This run uses the ASAP7 PDK with modified .lib files. The gates' delay, capacitance and power values were changed, so the results differ from those of the original ASAP7. The other PDK files (.lef, .gds, wire RC) are unchanged.

<file path="src/rtl/accum_pkg.sv">
// Shared definitions for the accumulator sequencer: opcode values and FSM states.
package accum_pkg;

  localparam int OPC_W = 4;

  localparam logic [OPC_W-1:0] OP_LOAD  = 4'd0;
  localparam logic [OPC_W-1:0] OP_STORE = 4'd1;
  localparam logic [OPC_W-1:0] OP_ADDI  = 4'd2;
  localparam logic [OPC_W-1:0] OP_INCP  = 4'd3;
  localparam logic [OPC_W-1:0] OP_SETP  = 4'd4;
  localparam logic [OPC_W-1:0] OP_JMP   = 4'd5;
  localparam logic [OPC_W-1:0] OP_HALT  = 4'd6;
  localparam logic [OPC_W-1:0] OP_NOP   = 4'd7;

  typedef enum logic [2:0] {
    IDLE,
    FETCH,
    DECODE,
    MEM,
    HALT
  } state_e;

endpackage

</file>
<file path="src/rtl/step_divider.sv">
// Free-running pacing counter: one tick every DIV+1 clocks (DIV=0 ticks every clock).
module step_divider #(
  parameter int DIV = 10
) (
  input  logic clock,
  input  logic reset_n,
  output logic tick
);

  localparam int CNT_W = (DIV > 0) ? $clog2(DIV + 1) : 1;
  localparam logic [CNT_W-1:0] CNT_MAX = CNT_W'(DIV);

  logic [CNT_W-1:0] count_q, count_d;

  // NOTE: every combinational output gets a default first, so no path can infer a latch.
  always_comb begin
    tick    = (count_q == CNT_MAX);
    count_d = tick ? '0 : count_q + 1'b1;
  end

  // NOTE: sequential state is written with non-blocking assignments only.
  always_ff @(posedge clock or negedge reset_n) begin
    if (!reset_n) count_q <= '0;
    else          count_q <= count_d;
  end

endmodule

</file>
<file path="src/rtl/accum_core.sv">
// Accumulator sequencer: fetch/decode/memory FSM paced by step_divider, one acc and one dptr.
module accum_core
  import accum_pkg::*;
#(
  parameter int DATA_W     = 16,
  parameter int ADDR_W     = 15,
  parameter int START_ADDR = 9216,
  parameter int DATA_LIMIT = 8000,
  parameter int DIV        = 10
) (
  input  logic              clock,
  input  logic              reset_n,
  input  logic              run,
  input  logic [DATA_W-1:0] datain,
  input  logic              ready,
  output logic [ADDR_W-1:0] addrout,
  output logic [DATA_W-1:0] dataout,
  output logic              req,
  output logic              we,
  output logic              halted,
  output logic              illegal
);

  localparam int IMM_W = DATA_W - OPC_W;
  localparam logic [ADDR_W-1:0] START = ADDR_W'(START_ADDR);
  localparam logic [ADDR_W:0]   LIMIT = (ADDR_W + 1)'(DATA_LIMIT);

  state_e            state_q, state_d;
  logic [ADDR_W-1:0] pc_q, pc_d;
  logic [ADDR_W-1:0] dptr_q, dptr_d;
  logic [DATA_W-1:0] acc_q, acc_d;
  logic [DATA_W-1:0] instr_q, instr_d;
  logic              illegal_q, illegal_d;
  logic              tick;
  logic [OPC_W-1:0]  opcode;
  logic [IMM_W-1:0]  imm;
  logic [ADDR_W:0]   incp_sum;

  step_divider #(.DIV(DIV)) u_step_divider (
    .clock   (clock),
    .reset_n (reset_n),
    .tick    (tick)
  );

  assign opcode   = instr_q[DATA_W-1 -: OPC_W];
  assign imm      = instr_q[IMM_W-1:0];
  // One extra bit keeps the carry so an overflowing INCP still compares above the limit.
  assign incp_sum = {1'b0, dptr_q} + (ADDR_W + 1)'(imm);

  always_comb begin
    state_d   = state_q;
    pc_d      = pc_q;
    dptr_d    = dptr_q;
    acc_d     = acc_q;
    instr_d   = instr_q;
    illegal_d = illegal_q;
    req       = 1'b0;
    we        = 1'b0;
    addrout   = pc_q;

    unique case (state_q)
      IDLE: if (tick && run) state_d = FETCH;

      FETCH: begin
        req = 1'b1;
        if (tick && ready) begin
          instr_d = datain;
          state_d = DECODE;
        end
      end

      DECODE: if (tick) begin
        state_d = run ? FETCH : IDLE;
        pc_d    = pc_q + 1'b1;
        case (opcode)
          OP_LOAD, OP_STORE: begin
            state_d = MEM;
            pc_d    = pc_q;
          end
          OP_ADDI: acc_d  = acc_q + DATA_W'(imm);
          OP_INCP: dptr_d = (incp_sum > LIMIT) ? '0 : incp_sum[ADDR_W-1:0];
          OP_SETP: dptr_d = ADDR_W'(imm);
          OP_JMP:  pc_d   = START + ADDR_W'(imm);
          OP_HALT: begin
            state_d = HALT;
            pc_d    = pc_q;
          end
          OP_NOP:  ;
          default: illegal_d = 1'b1;
        endcase
      end

      MEM: begin
        addrout = dptr_q;
        req     = 1'b1;
        we      = (opcode == OP_STORE);
        if (tick && ready) begin
          if (opcode == OP_LOAD) acc_d = datain;
          pc_d    = pc_q + 1'b1;
          state_d = run ? FETCH : IDLE;
        end
      end

      HALT: ;

      default: state_d = IDLE;
    endcase
  end

  always_ff @(posedge clock or negedge reset_n) begin
    if (!reset_n) begin
      state_q   <= IDLE;
      pc_q      <= START;
      dptr_q    <= '0;
      acc_q     <= '0;
      instr_q   <= '0;
      illegal_q <= 1'b0;
    end else begin
      state_q   <= state_d;
      pc_q      <= pc_d;
      dptr_q    <= dptr_d;
      acc_q     <= acc_d;
      instr_q   <= instr_d;
      illegal_q <= illegal_d;
    end
  end

  assign dataout = acc_q;
  assign illegal = illegal_q;
  assign halted  = (state_q == IDLE) || (state_q == HALT);

endmodule

</file>
<file path="config.mk">
export PLATFORM = asap7
export DESIGN_NAME = accum_core
export DESIGN_NICKNAME = d
export VERILOG_FILES = /design/src/rtl/accum_pkg.sv /design/src/rtl/step_divider.sv /design/src/rtl/accum_core.sv
export SDC_FILE = /design/constraint.sdc
export NUM_CORES = 1
export LEC_CHECK = 0
export BC_NLDM_LIB_FILES = /design/modified/asap7sc7p5t_AO_RVT_FF_nldm_211120.lib /design/modified/asap7sc7p5t_INVBUF_RVT_FF_nldm_220122.lib /design/modified/asap7sc7p5t_OA_RVT_FF_nldm_211120.lib /design/modified/asap7sc7p5t_SIMPLE_RVT_FF_nldm_211120.lib /design/modified/asap7sc7p5t_SEQ_RVT_FF_nldm_220123.lib
export BUFFER_PORTS_ARGS = -buffer_cell BUFx2_ASAP7_75t_R
export CAP_MARGIN = 40
export CORE_MARGIN = 1
export CORE_UTILIZATION = 61
export CORNER = BC
export CTS_CLUSTER_SIZE = 28
export DETAILED_ROUTE_END_ITERATION = 8
export PLACE_DENSITY = 0.91
export SETUP_SLACK_MARGIN = 2.0
export SYNTH_ARGS = -nofsm -noshare
export SYNTH_HDL_FRONTEND = slang
export SYNTH_SLANG_ARGS = --single-unit
</file>
<file path="constraint.sdc">
# times in ps, capacitances in fF
create_clock -name clock -period 810 [get_ports clock]
set_clock_uncertainty 5 [all_clocks]
set_input_delay 162 -clock clock [delete_from_list [all_inputs] [get_ports clock]]
set_output_delay 162 -clock clock [all_outputs]
set_load 1 [all_outputs]
</file>
<file path="asap7_excerpts/config.mk">
# Excerpt of asap7/config.mk
# The design's config.mk overrides what is set with ?=.
export DONT_USE_CELLS          = *x1p*_ASAP7* *xp*_ASAP7*
export DONT_USE_CELLS          += SDF* ICG*
export IO_PLACER_H             ?= M4
export IO_PLACER_V             ?= M5
export PLACE_DENSITY ?= 0.60
export MIN_ROUTING_LAYER       ?= M2
export MIN_CLK_ROUTING_LAYER   ?= M4
export MAX_ROUTING_LAYER       ?= M7
</file>
<file path="asap7_excerpts/tech.lef">
# Excerpt of asap7/lef/asap7_tech_1x_201209.lef
LAYER M2
  TYPE ROUTING ;
  DIRECTION HORIZONTAL ;
  WIDTH 0.018 ;
  PITCH 0.045 0.036 ;
END M2
LAYER M3
  TYPE ROUTING ;
  DIRECTION VERTICAL ;
  PITCH 0.036 ;
  WIDTH 0.018 ;
END M3
LAYER M4
  TYPE ROUTING ;
  DIRECTION HORIZONTAL ;
  PITCH 0.048 ;
  WIDTH 0.024 ;
END M4
LAYER M5
  TYPE ROUTING ;
  DIRECTION VERTICAL ;
  PITCH 0.048 ;
  WIDTH 0.024 ;
END M5
LAYER M6
  TYPE ROUTING ;
  DIRECTION HORIZONTAL ;
  PITCH 0.064 ;
  WIDTH 0.032 ;
END M6
LAYER M7
  TYPE ROUTING ;
  DIRECTION VERTICAL ;
  PITCH 0.064 ;
  WIDTH 0.032 ;
  TYPE ROUTING ;
  DIRECTION VERTICAL ;
END M7
# Excerpt of asap7/lef/asap7sc7p5t_28_R_1x_220121a.lef
SITE asap7sc7p5t
  CLASS CORE ;
  SIZE 0.054 BY 0.270 ;
END asap7sc7p5t
</file>
<file path="asap7_excerpts/setRC.tcl">
# Excerpt of asap7/setRC.tcl
# Resistance in kohm and capacitance in fF, per um of wire. Final timing uses extracted values instead.
set_layer_rc -layer M2 -resistance 4.62311E-02 -capacitance 1.84542E-01
set_layer_rc -layer M3 -resistance 3.63251E-02 -capacitance 1.53955E-01
set_layer_rc -layer M4 -resistance 2.03083E-02 -capacitance 1.89434E-01
set_layer_rc -layer M5 -resistance 1.93005E-02 -capacitance 1.71593E-01
set_layer_rc -layer M6 -resistance 1.18619E-02 -capacitance 1.76146E-01
set_layer_rc -layer M7 -resistance 1.25311E-02 -capacitance 1.47030E-01
set_wire_rc -signal -resistance 3.23151E-02 -capacitance 1.73323E-01
set_wire_rc -clock -resistance 5.13971E-02 -capacitance 1.44549E-01
</file>
<file path="asap7_excerpts/modified/cells.lib">
/* modified .lib: these are not the original PDK's values */
/* An excerpt, not the whole library; the values are the modified ones that the flow read. Cells:
   for some kinds of gate, the type with the most instances after synthesis. It also covers part of
   the worst setup path after layout. Some of that path's arcs have their delay table, with only the
   index points near the path's slews and loads. Of an arc's conditions, only those that set its
   delay on the path are kept. Further tables are examples, with their first few index points only.
   All files have the units and conditions of the first. Other cells, attributes and tables are
   omitted. */
/* /design/modified/asap7sc7p5t_AO_RVT_FF_nldm_211120.lib (modified) */
library (asap7sc7p5t_AO_RVT_FF_nldm_211120) {
  delay_model : table_lookup;
  capacitive_load_unit (1,ff);
  leakage_power_unit : "1pW";
  time_unit : "1ps";
  voltage_unit : "1V";
  nom_voltage : 0.77;
  lu_table_template (delay_template_7x7_x1) {
    variable_1 : input_net_transition;
    variable_2 : total_output_net_capacitance;
  }
  power_lut_template (power_template_7x7_x1) {
    variable_1 : input_transition_time;
    variable_2 : total_output_net_capacitance;
  }
  cell (AO21x1_ASAP7_75t_R) {
    area : 0.08748;
    leakage_power () {
      value : 32.806;
    }
    pin (Y) {
      direction : output;
      function : "(A1 * A2) + (B)";
      internal_power () {
        related_pin : "B";
        when : "(!A1 * !A2)";
        rise_power (power_template_7x7_x1) {
          index_1 ("5, 10");
          index_2 ("0.72, 1.44");
          values ( \
            "0.184353, 0.193026", \
            "0.175501, 0.182638" \
          );
        }
      }
    }
    pin (A1) {
      direction : input;
      capacitance : 0.620008;
      rise_capacitance : 0.620008;
      fall_capacitance : 0.611597;
    }
    pin (A2) {
      direction : input;
      capacitance : 0.634173;
      rise_capacitance : 0.634173;
      fall_capacitance : 0.634001;
    }
    pin (B) {
      direction : input;
      capacitance : 0.634463;
      rise_capacitance : 0.626818;
      fall_capacitance : 0.634463;
    }
  }
  cell (AO221x1_ASAP7_75t_R) {
    area : 0.1458;
    pin (Y) {
      direction : output;
      function : "(A1 * A2) + (B1 * B2) + (C)";
      timing () {
        related_pin : "B2";
        timing_sense : positive_unate;
        timing_type : combinational;
        when : "(A1 * !A2 * B1 * !C)";
        cell_fall (delay_template_7x7_x1) {
          index_1 ("10, 20");
          index_2 ("1.44, 2.88");
          values ( \
            "34.3633, 40.6271", \
            "38.671, 44.9128" \
          );
        }
      }
    }
    pin (A1) {
      direction : input;
      capacitance : 0.524398;
      rise_capacitance : 0.51688;
      fall_capacitance : 0.524398;
    }
    pin (A2) {
      direction : input;
      capacitance : 0.490212;
      rise_capacitance : 0.487368;
      fall_capacitance : 0.490212;
    }
    pin (B1) {
      direction : input;
      capacitance : 0.570435;
      rise_capacitance : 0.570421;
      fall_capacitance : 0.570435;
    }
    pin (B2) {
      direction : input;
      capacitance : 0.537586;
      rise_capacitance : 0.537586;
      fall_capacitance : 0.532511;
    }
    pin (C) {
      direction : input;
      capacitance : 0.534412;
      rise_capacitance : 0.526688;
      fall_capacitance : 0.534412;
    }
  }
}
/* /design/modified/asap7sc7p5t_INVBUF_RVT_FF_nldm_220122.lib (modified) */
library (asap7sc7p5t_INVBUF_RVT_FF_nldm_211120) {
  lu_table_template (delay_template_7x7_x1) {
    variable_1 : input_net_transition;
    variable_2 : total_output_net_capacitance;
  }
  cell (BUFx2_ASAP7_75t_R) {
    area : 0.0729;
    leakage_power () {
      value : 62.6246;
    }
    pin (Y) {
      direction : output;
      function : "A";
      timing () {
        related_pin : "A";
        timing_sense : positive_unate;
        timing_type : combinational;
        cell_rise (delay_template_7x7_x1) {
          index_1 ("5, 10, 20");
          index_2 ("1.44, 2.88");
          values ( \
            "25.5377, 30.1401", \
            "28.6062, 33.197", \
            "34.0443, 38.6064" \
          );
        }
      }
    }
    pin (A) {
      direction : input;
      capacitance : 0.68091;
      rise_capacitance : 0.68091;
      fall_capacitance : 0.680513;
    }
  }
  cell (INVx1_ASAP7_75t_R) {
    area : 0.04374;
    leakage_power () {
      value : 20.8744;
    }
    pin (Y) {
      direction : output;
      function : "!A";
      timing () {
        related_pin : "A";
        timing_sense : negative_unate;
        timing_type : combinational;
        cell_rise (delay_template_7x7_x1) {
          index_1 ("20, 40, 80");
          index_2 ("1.44, 2.88, 5.76, 11.52");
          values ( \
            "13.1722, 18.3247, 26.9928, 44.1313", \
            "17.5403, 24.4424, 34.8938, 52.304", \
            "23.7008, 32.9015, 46.9718, 68.0506" \
          );
        }
      }
    }
    pin (A) {
      direction : input;
      capacitance : 0.820459;
      rise_capacitance : 0.820414;
      fall_capacitance : 0.820459;
    }
  }
}
/* /design/modified/asap7sc7p5t_OA_RVT_FF_nldm_211120.lib (modified) */
library (asap7sc7p5t_OA_RVT_FF_nldm_211120) {
  lu_table_template (delay_template_7x7_x1) {
    variable_1 : input_net_transition;
    variable_2 : total_output_net_capacitance;
  }
  power_lut_template (power_template_7x7_x1) {
    variable_1 : input_transition_time;
    variable_2 : total_output_net_capacitance;
  }
  cell (OA21x2_ASAP7_75t_R) {
    area : 0.10206;
    leakage_power () {
      value : 60.3804;
    }
    pin (Y) {
      direction : output;
      function : "(A1 * B) + (A2 * B)";
      internal_power () {
        related_pin : "B";
        when : "(!A1 * A2)";
        rise_power (power_template_7x7_x1) {
          index_1 ("5, 10");
          index_2 ("1.44, 2.88");
          values ( \
            "0.269742, 0.282225", \
            "0.262412, 0.274067" \
          );
        }
      }
    }
    pin (A1) {
      direction : input;
      capacitance : 0.77913;
      rise_capacitance : 0.768751;
      fall_capacitance : 0.77913;
    }
    pin (A2) {
      direction : input;
      capacitance : 0.817097;
      rise_capacitance : 0.817097;
      fall_capacitance : 0.81701;
    }
    pin (B) {
      direction : input;
      capacitance : 0.801764;
      rise_capacitance : 0.801764;
      fall_capacitance : 0.792858;
    }
  }
  cell (OA221x2_ASAP7_75t_R) {
    area : 0.23328;
    pin (Y) {
      direction : output;
      function : "(A1 * B1 * C) + (A1 * B2 * C) + (A2 * B1 * C) + (A2 * B2 * C)";
      timing () {
        related_pin : "B2";
        timing_sense : positive_unate;
        timing_type : combinational;
        when : "(A1 * !A2 * !B1 * C)";
        cell_fall (delay_template_7x7_x1) {
          index_1 ("20, 40");
          index_2 ("2.88, 5.76");
          values ( \
            "48.7381, 56.0862", \
            "58.5129, 65.9604" \
          );
        }
      }
    }
    pin (A1) {
      direction : input;
      capacitance : 1.21186;
      rise_capacitance : 1.21186;
      fall_capacitance : 1.20184;
    }
    pin (A2) {
      direction : input;
      capacitance : 1.29151;
      rise_capacitance : 1.29151;
      fall_capacitance : 1.27103;
    }
    pin (B1) {
      direction : input;
      capacitance : 1.18783;
      rise_capacitance : 1.18783;
      fall_capacitance : 1.17905;
    }
    pin (B2) {
      direction : input;
      capacitance : 1.27131;
      rise_capacitance : 1.27131;
      fall_capacitance : 1.25264;
    }
    pin (C) {
      direction : input;
      capacitance : 1.24185;
      rise_capacitance : 1.23981;
      fall_capacitance : 1.24185;
    }
  }
  cell (OA31x2_ASAP7_75t_R) {
    area : 0.2187;
    pin (Y) {
      direction : output;
      function : "(A1 * B1) + (A2 * B1) + (A3 * B1)";
      timing () {
        related_pin : "A2";
        timing_sense : positive_unate;
        timing_type : combinational;
        cell_fall (delay_template_7x7_x1) {
          index_1 ("20, 40");
          index_2 ("1.44, 2.88, 5.76");
          values ( \
            "32.8755, 37.0051, 43.8071", \
            "38.0287, 42.3143, 49.3645" \
          );
        }
      }
    }
    pin (A1) {
      direction : input;
      capacitance : 1.23084;
      rise_capacitance : 1.208;
      fall_capacitance : 1.23084;
    }
    pin (A2) {
      direction : input;
      capacitance : 1.23627;
      rise_capacitance : 1.21622;
      fall_capacitance : 1.23627;
    }
    pin (A3) {
      direction : input;
      capacitance : 1.45995;
      rise_capacitance : 1.45995;
      fall_capacitance : 1.45795;
    }
    pin (B1) {
      direction : input;
      capacitance : 0.700767;
      rise_capacitance : 0.700767;
      fall_capacitance : 0.691286;
    }
  }
}
/* /design/modified/asap7sc7p5t_SIMPLE_RVT_FF_nldm_211120.lib (modified) */
library (asap7sc7p5t_SIMPLE_RVT_FF_nldm_250407) {
  lu_table_template (delay_template_7x7) {
    variable_1 : input_net_transition;
    variable_2 : total_output_net_capacitance;
  }
  cell (AND3x1_ASAP7_75t_R) {
    area : 0.08748;
    cell_leakage_power : 32.886;
    leakage_power () {
      value : 32.886;
    }
    pin (Y) {
      direction : output;
      function : "(A * B * C)";
      timing () {
        related_pin : "A";
        timing_sense : positive_unate;
        timing_type : combinational;
        cell_rise (delay_template_7x7) {
          index_1 ("5, 10");
          index_2 ("0.72, 1.44, 2.88");
          values ( \
            "22.4482, 26.0966, 32.3264", \
            "24.2378, 27.8659, 34.0861" \
          );
        }
      }
    }
    pin (A) {
      direction : input;
      capacitance : 0.666388;
      rise_capacitance : 0.66547;
      fall_capacitance : 0.666388;
    }
    pin (B) {
      direction : input;
      capacitance : 0.624696;
      rise_capacitance : 0.624696;
      fall_capacitance : 0.613302;
    }
    pin (C) {
      direction : input;
      capacitance : 0.658325;
      rise_capacitance : 0.658325;
      fall_capacitance : 0.646148;
    }
  }
  cell (FAx1_ASAP7_75t_R) {
    area : 0.20412;
    pin (CON) {
      direction : output;
      function : "(!A * !B) + (!A * !CI) + (!B * !CI)";
      timing () {
        related_pin : "CI";
        timing_sense : negative_unate;
        timing_type : combinational;
        when : "(A * !B)";
        cell_fall (delay_template_7x7) {
          index_1 ("10, 20, 40");
          index_2 ("0.72, 1.44, 2.88, 5.76");
          values ( \
            "23.6333, 29.4547, 40.812, 63.1965", \
            "29.1559, 35.1612, 46.5494, 69.0088", \
            "36.5879, 44.5043, 57.89, 80.7124" \
          );
        }
      }
    }
    pin (SN) {
      direction : output;
      function : "(A * B * !CI) + (A * !B * CI) + (!A * B * CI) + (!A * !B * !CI)";
    }
    pin (A) {
      direction : input;
      capacitance : 1.98198;
      rise_capacitance : 1.98198;
      fall_capacitance : 1.98016;
    }
    pin (B) {
      direction : input;
      capacitance : 2.17472;
      rise_capacitance : 2.17155;
      fall_capacitance : 2.17472;
    }
    pin (CI) {
      direction : input;
      capacitance : 1.60175;
      rise_capacitance : 1.59957;
      fall_capacitance : 1.60175;
    }
  }
  cell (MAJx2_ASAP7_75t_R) {
    area : 0.13122;
    cell_leakage_power : 64.8677;
    leakage_power () {
      value : 64.8677;
    }
    pin (Y) {
      direction : output;
      function : "(A * B) + (A * C) + (B * C)";
    }
    pin (A) {
      direction : input;
      capacitance : 0.640286;
      rise_capacitance : 0.640286;
      fall_capacitance : 0.63999;
    }
    pin (B) {
      direction : input;
      capacitance : 1.21318;
      rise_capacitance : 1.20246;
      fall_capacitance : 1.21318;
    }
    pin (C) {
      direction : input;
      capacitance : 1.04475;
      rise_capacitance : 1.04227;
      fall_capacitance : 1.04475;
    }
  }
  cell (NAND2x1_ASAP7_75t_R) {
    area : 0.08748;
    cell_leakage_power : 51.116;
    leakage_power () {
      value : 51.116;
    }
    pin (Y) {
      direction : output;
      function : "(!A) + (!B)";
      timing () {
        related_pin : "A";
        timing_sense : negative_unate;
        timing_type : combinational;
        cell_rise (delay_template_7x7) {
          index_1 ("5, 10");
          index_2 ("0.72, 1.44");
          values ( \
            "11.012, 13.8552", \
            "13.3395, 16.1996" \
          );
        }
      }
    }
    pin (A) {
      direction : input;
      capacitance : 0.992662;
      rise_capacitance : 0.992662;
      fall_capacitance : 0.961685;
    }
    pin (B) {
      direction : input;
      capacitance : 0.994106;
      rise_capacitance : 0.992625;
      fall_capacitance : 0.994106;
    }
  }
  cell (NOR2x1_ASAP7_75t_R) {
    area : 0.08748;
    cell_leakage_power : 26.1476;
    leakage_power () {
      value : 26.1476;
    }
    pin (Y) {
      direction : output;
      function : "(!A * !B)";
      timing () {
        related_pin : "A";
        timing_sense : negative_unate;
        timing_type : combinational;
        cell_rise (delay_template_7x7) {
          index_1 ("5, 10, 20");
          index_2 ("0.72, 1.44");
          values ( \
            "7.41358, 9.47765", \
            "8.74522, 10.8752", \
            "10.4608, 13.0003" \
          );
        }
      }
    }
    pin (A) {
      direction : input;
      capacitance : 1.42717;
      rise_capacitance : 1.3791;
      fall_capacitance : 1.42717;
    }
    pin (B) {
      direction : input;
      capacitance : 1.44649;
      rise_capacitance : 1.44649;
      fall_capacitance : 1.44392;
    }
  }
  cell (OR3x1_ASAP7_75t_R) {
    area : 0.08748;
    cell_leakage_power : 30.5788;
    leakage_power () {
      value : 30.5788;
    }
    pin (Y) {
      direction : output;
      function : "(A) + (B) + (C)";
    }
    pin (A) {
      direction : input;
      capacitance : 0.849804;
      rise_capacitance : 0.849804;
      fall_capacitance : 0.848207;
    }
    pin (B) {
      direction : input;
      capacitance : 0.797143;
      rise_capacitance : 0.781898;
      fall_capacitance : 0.797143;
    }
    pin (C) {
      direction : input;
      capacitance : 0.840148;
      rise_capacitance : 0.823112;
      fall_capacitance : 0.840148;
    }
  }
  cell (OR4x1_ASAP7_75t_R) {
    area : 0.10206;
    pin (Y) {
      direction : output;
      function : "(A) + (B) + (C) + (D)";
      timing () {
        related_pin : "D";
        timing_sense : positive_unate;
        timing_type : combinational;
        cell_fall (delay_template_7x7) {
          index_1 ("10, 20, 40");
          index_2 ("0.72, 1.44, 2.88, 5.76");
          values ( \
            "28.3742, 31.4798, 36.558, 45.1147", \
            "30.0009, 33.1151, 38.193, 46.7342", \
            "32.5676, 35.7479, 40.8991, 49.5131" \
          );
        }
      }
    }
    pin (A) {
      direction : input;
      capacitance : 0.854009;
      rise_capacitance : 0.854009;
      fall_capacitance : 0.851994;
    }
    pin (B) {
      direction : input;
      capacitance : 0.797739;
      rise_capacitance : 0.782787;
      fall_capacitance : 0.797739;
    }
    pin (C) {
      direction : input;
      capacitance : 0.796034;
      rise_capacitance : 0.779566;
      fall_capacitance : 0.796034;
    }
    pin (D) {
      direction : input;
      capacitance : 0.819576;
      rise_capacitance : 0.801671;
      fall_capacitance : 0.819576;
    }
  }
  cell (TIEHIx1_ASAP7_75t_R) {
    area : 0.04374;
    cell_leakage_power : 0.56215;
    leakage_power () {
      value : 0.56215;
    }
    pin (H) {
      direction : output;
      function : "1";
    }
  }
  cell (XNOR2x2_ASAP7_75t_R) {
    area : 0.16038;
    cell_leakage_power : 97.25;
    leakage_power () {
      value : 97.25;
    }
    pin (Y) {
      direction : output;
      function : "(A * B) + (!A * !B)";
      timing () {
        related_pin : "A";
        timing_sense : non_unate;
        timing_type : combinational;
        cell_rise (delay_template_7x7) {
          index_1 ("5, 10, 20");
          index_2 ("1.44, 2.88");
          values ( \
            "24.2603, 26.9132", \
            "25.6121, 28.2713", \
            "27.9781, 30.6339" \
          );
        }
      }
    }
    pin (A) {
      direction : input;
      capacitance : 1.30951;
      rise_capacitance : 1.30175;
      fall_capacitance : 1.30951;
    }
    pin (B) {
      direction : input;
      capacitance : 1.22735;
      rise_capacitance : 1.22735;
      fall_capacitance : 1.11104;
    }
  }
}
/* /design/modified/asap7sc7p5t_SEQ_RVT_FF_nldm_220123.lib (modified) */
library (asap7sc7p5t_SEQ_RVT_FF_nldm_220123) {
  lu_table_template (delay_template_7x7) {
    variable_1 : input_net_transition;
    variable_2 : total_output_net_capacitance;
  }
  power_lut_template (passive_power_template_7x1) {
    variable_1 : input_transition_time;
  }
  cell (DFFASRHQNx1_ASAP7_75t_R) {
    area : 0.37908;
    leakage_power () {
      value : 93.4288;
    }
    pin (QN) {
      direction : output;
      function : "IQN";
      timing () {
        related_pin : "CLK";
        timing_sense : non_unate;
        timing_type : rising_edge;
        cell_fall (delay_template_7x7) {
          index_1 ("20, 40, 80");
          index_2 ("5.76, 11.52");
          values ( \
            "76.5198, 96.0907", \
            "81.743, 101.326", \
            "88.6823, 108.286" \
          );
        }
      }
    }
    pin (CLK) {
      direction : input;
      capacitance : 0.457868;
      rise_capacitance : 0.457868;
      fall_capacitance : 0.457692;
      internal_power () {
        when : "(!D * !RESETN * !SETN * !QN)";
        rise_power (passive_power_template_7x1) {
          index_1 ("5, 10");
          values ( \
            "0.37464, 0.369219" \
          );
        }
      }
    }
    pin (D) {
      direction : input;
      capacitance : 0.56732;
      rise_capacitance : 0.56732;
      fall_capacitance : 0.564665;
    }
    pin (RESETN) {
      direction : input;
      capacitance : 0.730647;
      rise_capacitance : 0.730647;
      fall_capacitance : 0.728276;
    }
    pin (SETN) {
      direction : input;
      capacitance : 1.05966;
      rise_capacitance : 1.05752;
      fall_capacitance : 1.05966;
    }
    ff (IQN,IQNN) {
      clear : "!SETN";
      clocked_on : "CLK";
      next_state : "!D";
      preset : "!RESETN";
    }
  }
}
</file>
# results with the modified .lib
# [Use of the excerpt's cells after synthesis]
[synth_cell_usage] lib_cell="AO21x1" count=74 area_um2=6.474
[synth_cell_usage] lib_cell="DFFASRHQNx1" count=68 area_um2=25.777
[synth_cell_usage] lib_cell="INVx1" count=57 area_um2=2.493
[synth_cell_usage] lib_cell="NAND2x1" count=39 area_um2=3.412
[synth_cell_usage] lib_cell="OA21x2" count=38 area_um2=3.878
[synth_cell_usage] lib_cell="NOR2x1" count=37 area_um2=3.237
[synth_cell_usage] lib_cell="BUFx2" count=35 area_um2=2.552
[synth_cell_usage] lib_cell="AND3x1" count=34 area_um2=2.974
[synth_cell_usage] lib_cell="OR3x1" count=29 area_um2=2.537
[synth_cell_usage] lib_cell="XNOR2x2" count=24 area_um2=3.849
[synth_cell_usage] lib_cell="AO221x1" count=9 area_um2=1.312
[synth_cell_usage] lib_cell="OR4x1" count=8 area_um2=0.816
[synth_cell_usage] lib_cell="MAJx2" count=5 area_um2=0.656
[synth_cell_usage] lib_cell="FAx1" count=4 area_um2=0.816
[synth_cell_usage] lib_cell="OA31x2" count=3 area_um2=0.656
[synth_cell_usage] lib_cell="OA221x2" count=1 area_um2=0.233
[synth_cell_usage] lib_cell="TIEHIx1" count=1 area_um2=0.044
[synth_cell_usage] lib_cell="types not in the excerpt (32)" count=204 area_um2=25.573
[synth_cell_usage] lib_cell="total" count=670 area_um2=87.290

# [Worst setup path after layout, arc by arc]
# Extracted parasitics: loads include the wires, and delays are computed at the effective capacitance, not at the whole load.
[layout_path_start] path_type="reg-to-reg" launch_clk_at_ps=104.9
[layout_path_arcs] lib_cell="DFFASRHQNx1" pins="CLK -> QN" edges="rise -> fall" input_wire_delay_ps=0.0 input_slew_ps=33.8 fanout=5 load_cap_fF=6.80 arc_delay_ps=83.2 t_out_ps=188.1
[layout_path_arcs] lib_cell="INVx1" pins="A -> Y" edges="fall -> rise" input_wire_delay_ps=0.6 input_slew_ps=59.5 fanout=3 load_cap_fF=3.72 arc_delay_ps=32.0 t_out_ps=220.8
[layout_path_arcs] lib_cell="FAx1" pins="B -> CON" edges="rise -> fall" input_wire_delay_ps=0.2 input_slew_ps=41.4 fanout=1 load_cap_fF=1.00 arc_delay_ps=42.5 t_out_ps=263.5
[layout_path_arcs] lib_cell="INVx1" pins="A -> Y" edges="fall -> rise" input_wire_delay_ps=0.1 input_slew_ps=50.0 fanout=1 load_cap_fF=1.77 arc_delay_ps=20.8 t_out_ps=284.3
[layout_path_arcs] lib_cell="FAx1" pins="CI -> CON" edges="rise -> fall" input_wire_delay_ps=0.1 input_slew_ps=25.7 fanout=2 load_cap_fF=1.83 arc_delay_ps=41.1 t_out_ps=325.5
[layout_path_arcs] lib_cell="INVx1" pins="A -> Y" edges="fall -> rise" input_wire_delay_ps=0.2 input_slew_ps=67.7 fanout=1 load_cap_fF=1.71 arc_delay_ps=23.4 t_out_ps=349.0
[layout_path_arcs] lib_cell="FAx1" pins="CI -> CON" edges="rise -> fall" input_wire_delay_ps=0.1 input_slew_ps=28.8 fanout=2 load_cap_fF=2.71 arc_delay_ps=50.0 t_out_ps=399.1
[layout_path_arcs] lib_cell="MAJx2" pins="C -> Y" edges="fall -> fall" input_wire_delay_ps=0.1 input_slew_ps=75.1 fanout=2 load_cap_fF=2.20 arc_delay_ps=63.9 t_out_ps=463.1
[layout_path_arcs] lib_cell="OA221x2" pins="B2 -> Y" edges="fall -> fall" input_wire_delay_ps=0.1 input_slew_ps=25.5 fanout=4 load_cap_fF=4.18 arc_delay_ps=54.4 t_out_ps=517.6
[layout_path_arcs] lib_cell="OA31x2" pins="A2 -> Y" edges="fall -> fall" input_wire_delay_ps=0.7 input_slew_ps=31.7 fanout=1 load_cap_fF=0.99 arc_delay_ps=34.6 t_out_ps=552.9
[layout_path_arcs] lib_cell="OR4x1" pins="D -> Y" edges="fall -> fall" input_wire_delay_ps=0.1 input_slew_ps=16.3 fanout=1 load_cap_fF=0.66 arc_delay_ps=29.1 t_out_ps=582.1
[layout_path_arcs] lib_cell="AO221x1" pins="B2 -> Y" edges="fall -> fall" input_wire_delay_ps=0.0 input_slew_ps=12.9 fanout=3 load_cap_fF=2.69 arc_delay_ps=40.9 t_out_ps=623.0
[layout_path_arcs] lib_cell="OR4x1" pins="D -> Y" edges="fall -> fall" input_wire_delay_ps=0.4 input_slew_ps=29.1 fanout=3 load_cap_fF=3.80 arc_delay_ps=42.0 t_out_ps=665.5
[layout_path_arcs] lib_cell="OA31x2" pins="A3 -> Y" edges="fall -> fall" input_wire_delay_ps=0.2 input_slew_ps=29.1 fanout=1 load_cap_fF=1.85 arc_delay_ps=37.5 t_out_ps=703.2
[layout_path_arcs] lib_cell="OAI22x1" pins="B1 -> Y" edges="fall -> rise" input_wire_delay_ps=0.3 input_slew_ps=20.6 fanout=1 load_cap_fF=0.75 arc_delay_ps=20.3 t_out_ps=723.8
[layout_path_end] arrival_time_ps=723.9 t_required_ps=891.0 slack_ps=167.2

# results with the modified .lib
==> impl_metrics.yaml <==
outcome:
  outcome: "finished, final reports clean"
grt:
  grt_use_total: 0.121
  grt_overflow: 0
  first_global_vias: 6272
  grt_first_pass_wirelength_um: 3060
  grt_start_max_net_pins: 50
placed_design:
  buffer_ports.inserted: 54
  postPlaceCellArea_um2: 92.2
  detailed_place_hpwl_um: 1400
  gp_congestion: 0.625
  dpl_worst_slack_ps: 177
synthesis:
  synth.lib_cells_used.distinct: 49
  yosysWarnings: 1
  syn-instance-count: 670
  syn_avg_cell_area_um2: 0.130
  ys_ff_latch: 68
  syn_area_um2: 87.3
  synth_seq_area_share: 0.295
drt:
  drtAntennaViolNets: 0
  drc_errors: 0
  detail_route.vias_per_cell: 8.01
  drtPass1Iterations: 6
  routed_wire_length_per_instance_um: 2.24
  m4_length_um: 238
  detailroute.wirelength.m3_um: 981
  via_total_after_detailed_routing: 6776
  totalWireLength_um: 1890
  dr.first_iter.drc_count: 227
  routedLengthm2_um: 609
power_and_ir_drop:
  leakagePower_nw: 31.0
  pwr-share-seq: 0.347
  cell_internal_pwr_uw: 364
  net-switching-power_uw: 252
  pwr-share-comb: 0.517
  peakVddDrop_v: 0.00179
  pwr-share-clk: 0.135
  power_switching_share: 0.409
  power.density_nw_per_um2: 6560
critical_path:
  crit-reg2reg-launch: "instr_q[1]$_DFFE_PN0P_"
  cp_cell_sequence: "INVx1 > FAx1 > INVx1 > FAx1 > INVx1 > FAx1 > MAJx2 > OA221x2 > OA31x2 > OR4x1 > AO221x1 > OR4x1 > OA31x2 > OAI22x1"
  crit_slowest_cell: "DFFASRHQNx1_ASAP7_75t_R"
  critical-path-max-stage-delay_ps: 83
  r2r_setup_slack_ps: 167
  worst-endpoint-arrival_ps: 724
  timing.critical_path.fanout_max: 5
  worst-setup-path-type: "flop to flop"
  reg2regPathDepth: 14
  endpoint_kind_of_the_worst_setup_timing_path: "flop"
  startpoint_type: "flop"
  worstReg2RegEnd: "dataout[15]$_DFFE_PN0P_"
  cp_data_required_time_ps: 891
finish:
  fin_area_um2: 93.8
  nets: 778
  syn_to_final_growth_pct: 7.47
  antenna_cells: 0
  final_layout_size_suffix_gt1_frac: 0.321
  mostFrequentLayoutCells: "74 x AO21x1_ASAP7_75t_R, 68 x DFFASRHQNx1_ASAP7_75t_R, 68 x TIEHIx1_ASAP7_75t_R"
  mostFrequentLayoutCell: "AO21x1_ASAP7_75t_R"
floorplan:
  die_width_um: 14.0
  dieArea_um2: 195
  die_h_um: 14.0
  core-area_um2: 142
  num_rows: 44
  boundaryPins: 55
  floorplan.initialDensity: 0.616
cts:
  cts_max_level: 3
  cts.sink_count: 68
  clkLatencyLatePin_ps: 105
  tritoncts: "done"
  cts.reportedPaths.clkPinSlew_ps: 34
  post_cts_resized: 0
  clk_path_buf_depth: 2
  cts_buffers: 9
  clock_root_buffer: "BUFx4_ASAP7_75t_R"
  postCtsSetupBuffers: 0
  cts.hold.buffers_added: 0
timing:
  post-route-min-period_ps: 643
  final-max-slew-violation-count: 0
  fin_setup_tns_ps: 0
  timing_worst_slew_pin_value_ps: 244
  finalHoldViolations: 0
  slew-limit-headroom: 0.237
  setup_repair_after_global_routing_missed_its_margin: "false"
  crit_share_post_route: 0.794
  postLayoutSetupSlackWorst_ps: 167
  maxClockFrequency_ghz: 1.56
  setup_viol: 0
min_path:
  whs_path_depth: 1
  holdCritStartpoint: "illegal$_DFFE_PN0P_"
  min-delay-path-class: "flop to flop"
  holdPathEnd: "illegal$_DFFE_PN0P_"
flow_run:
  maxCapViolations: 0
[how the worst max path moves through the flow]
stage                            from                       to  slack (ps)  depth (start not counted)
2_1_floorplan  instr_q[1]$_DFFE_PN0P_  dataout[15]$_DFFE_PN0P_         217                         14
3_3_place_gp   instr_q[1]$_DFFE_PN0P_  dataout[15]$_DFFE_PN0P_         190                         14
3_5_place_dp   instr_q[1]$_DFFE_PN0P_  dataout[15]$_DFFE_PN0P_         177                         14
4_1_cts        instr_q[1]$_DFFE_PN0P_  dataout[15]$_DFFE_PN0P_         171                         14
5_1_grt        instr_q[1]$_DFFE_PN0P_  dataout[15]$_DFFE_PN0P_         155                         14
6_report       instr_q[1]$_DFFE_PN0P_  dataout[15]$_DFFE_PN0P_         167                         14
[flip-flops by register name, summed over array words and instances, names as in the netlist]
signal	cells
dataout	16
dptr_q	13
illegal	1
instr_q	16
pc_q	15
state_q	3
u_step_divider.count_q	4
[synth_stat cells, drive strengths merged]
cell | n | area, µm²
AO222 | 1 | 0.175
XOR2 | 13 | 2.08
AND4 | 8 | 0.831
OA33 | 1 | 0.146
AOI21 | 17 | 1.98
AND3 | 34 | 2.97
INV | 57 | 2.49
OR3 | 30 | 2.67
AO221 | 12 | 1.79
OA22 | 9 | 1.31
OA221 | 1 | 0.233
AND2 | 31 | 2.71
OA211 | 11 | 1.28
FA | 4 | 0.816
AOI211 | 3 | 0.525
AND5 | 3 | 0.350
AOI22 | 5 | 0.729
XNOR2 | 24 | 3.85
AO33 | 1 | 0.146
OAI21 | 18 | 2.10
OA21 | 38 | 3.88
NAND2 | 39 | 3.41
OR4 | 9 | 0.933
AO22 | 11 | 1.44
NAND3 | 5 | 0.802
AO211 | 4 | 0.933
DFFASRHQN | 68 | 25.8
NOR3 | 3 | 0.481
NOR2 | 37 | 3.24
AO31 | 2 | 0.467
OAI22 | 10 | 1.46
BUF | 51 | 4.86
MAJ | 5 | 0.656
OA31 | 3 | 0.656
AO32 | 5 | 0.583
AO21 | 74 | 6.47
OR2 | 20 | 1.75
OR5 | 2 | 0.248
TIEHI | 1 | 0.0437
[logic make-up after synthesis]
kind of cell / synth area share
DFF: 0.295
adders and majority gates: 0.0169
other: 0.000501
buffers and inverters: 0.0842
xor gates and xnor gates: 0.0680
and+or+nand+nor: 0.234
AOI/OAI and AO/OA: 0.301
[power by group through the flow]
stage | sequential [mW] | clock [mW] | combinational (mW)
2_1_floorplan | 0.159 | 0 | 0.356
3_3_place_gp | 0.214 | 0 | 0.310
3_5_place_dp | 0.216 | 0 | 0.315
4_1_cts | 0.212 | 0.0828 | 0.316
5_1_grt | 0.216 | 0.0875 | 0.328
6_report | 0.214 | 0.0833 | 0.319
[worst max-delay path: cells and delay by family (launching register included)]
family / cells / cell delay [ps]
AO/OA/AOI/OAI: 5 / 188
adder cells (fa/ha/maj): 4 / 197
buffers and inverters: 3 / 76
flip-flops: 1 / 83
AND/OR/NAND/NOR: 2 / 71
[stage by stage]
step	power (mW)	instances	utilization	hold slack (ps)
final	0.616	846	0.662	48.0
after global routing	0.632	846	0.662	51.0
after CTS	0.611	846	0.662	48.3
after detailed placement	0.531	831	0.650	48.6
after global placement	0.525	830	0.649	47.9
after floorplan	0.515	737	-	46.2
[routing by layer]
layer | vias to the layer above | track usage
M7 | - | 0
M6 | 0 | 0
M5 | 2 | 0.0350
M4 | 59 | 0.0270
M3 | 567 | 0.255
M2 | 3698 | 0.268
M1 | 2450 | -
[cell type report]
type | count | area [µm²]
multi-input combinational | 493 | 54.1
fill | 681 | 48.0
sequential | 68 | 25.8
timing repair buffer | 57 | 4.27
tie | 68 | 2.97
tap | 88 | 2.57
inverter | 57 | 2.49
clock buffer | 12 | 1.43
clock inverter | 3 | 0.160
(Power assumes the default switching activity.)
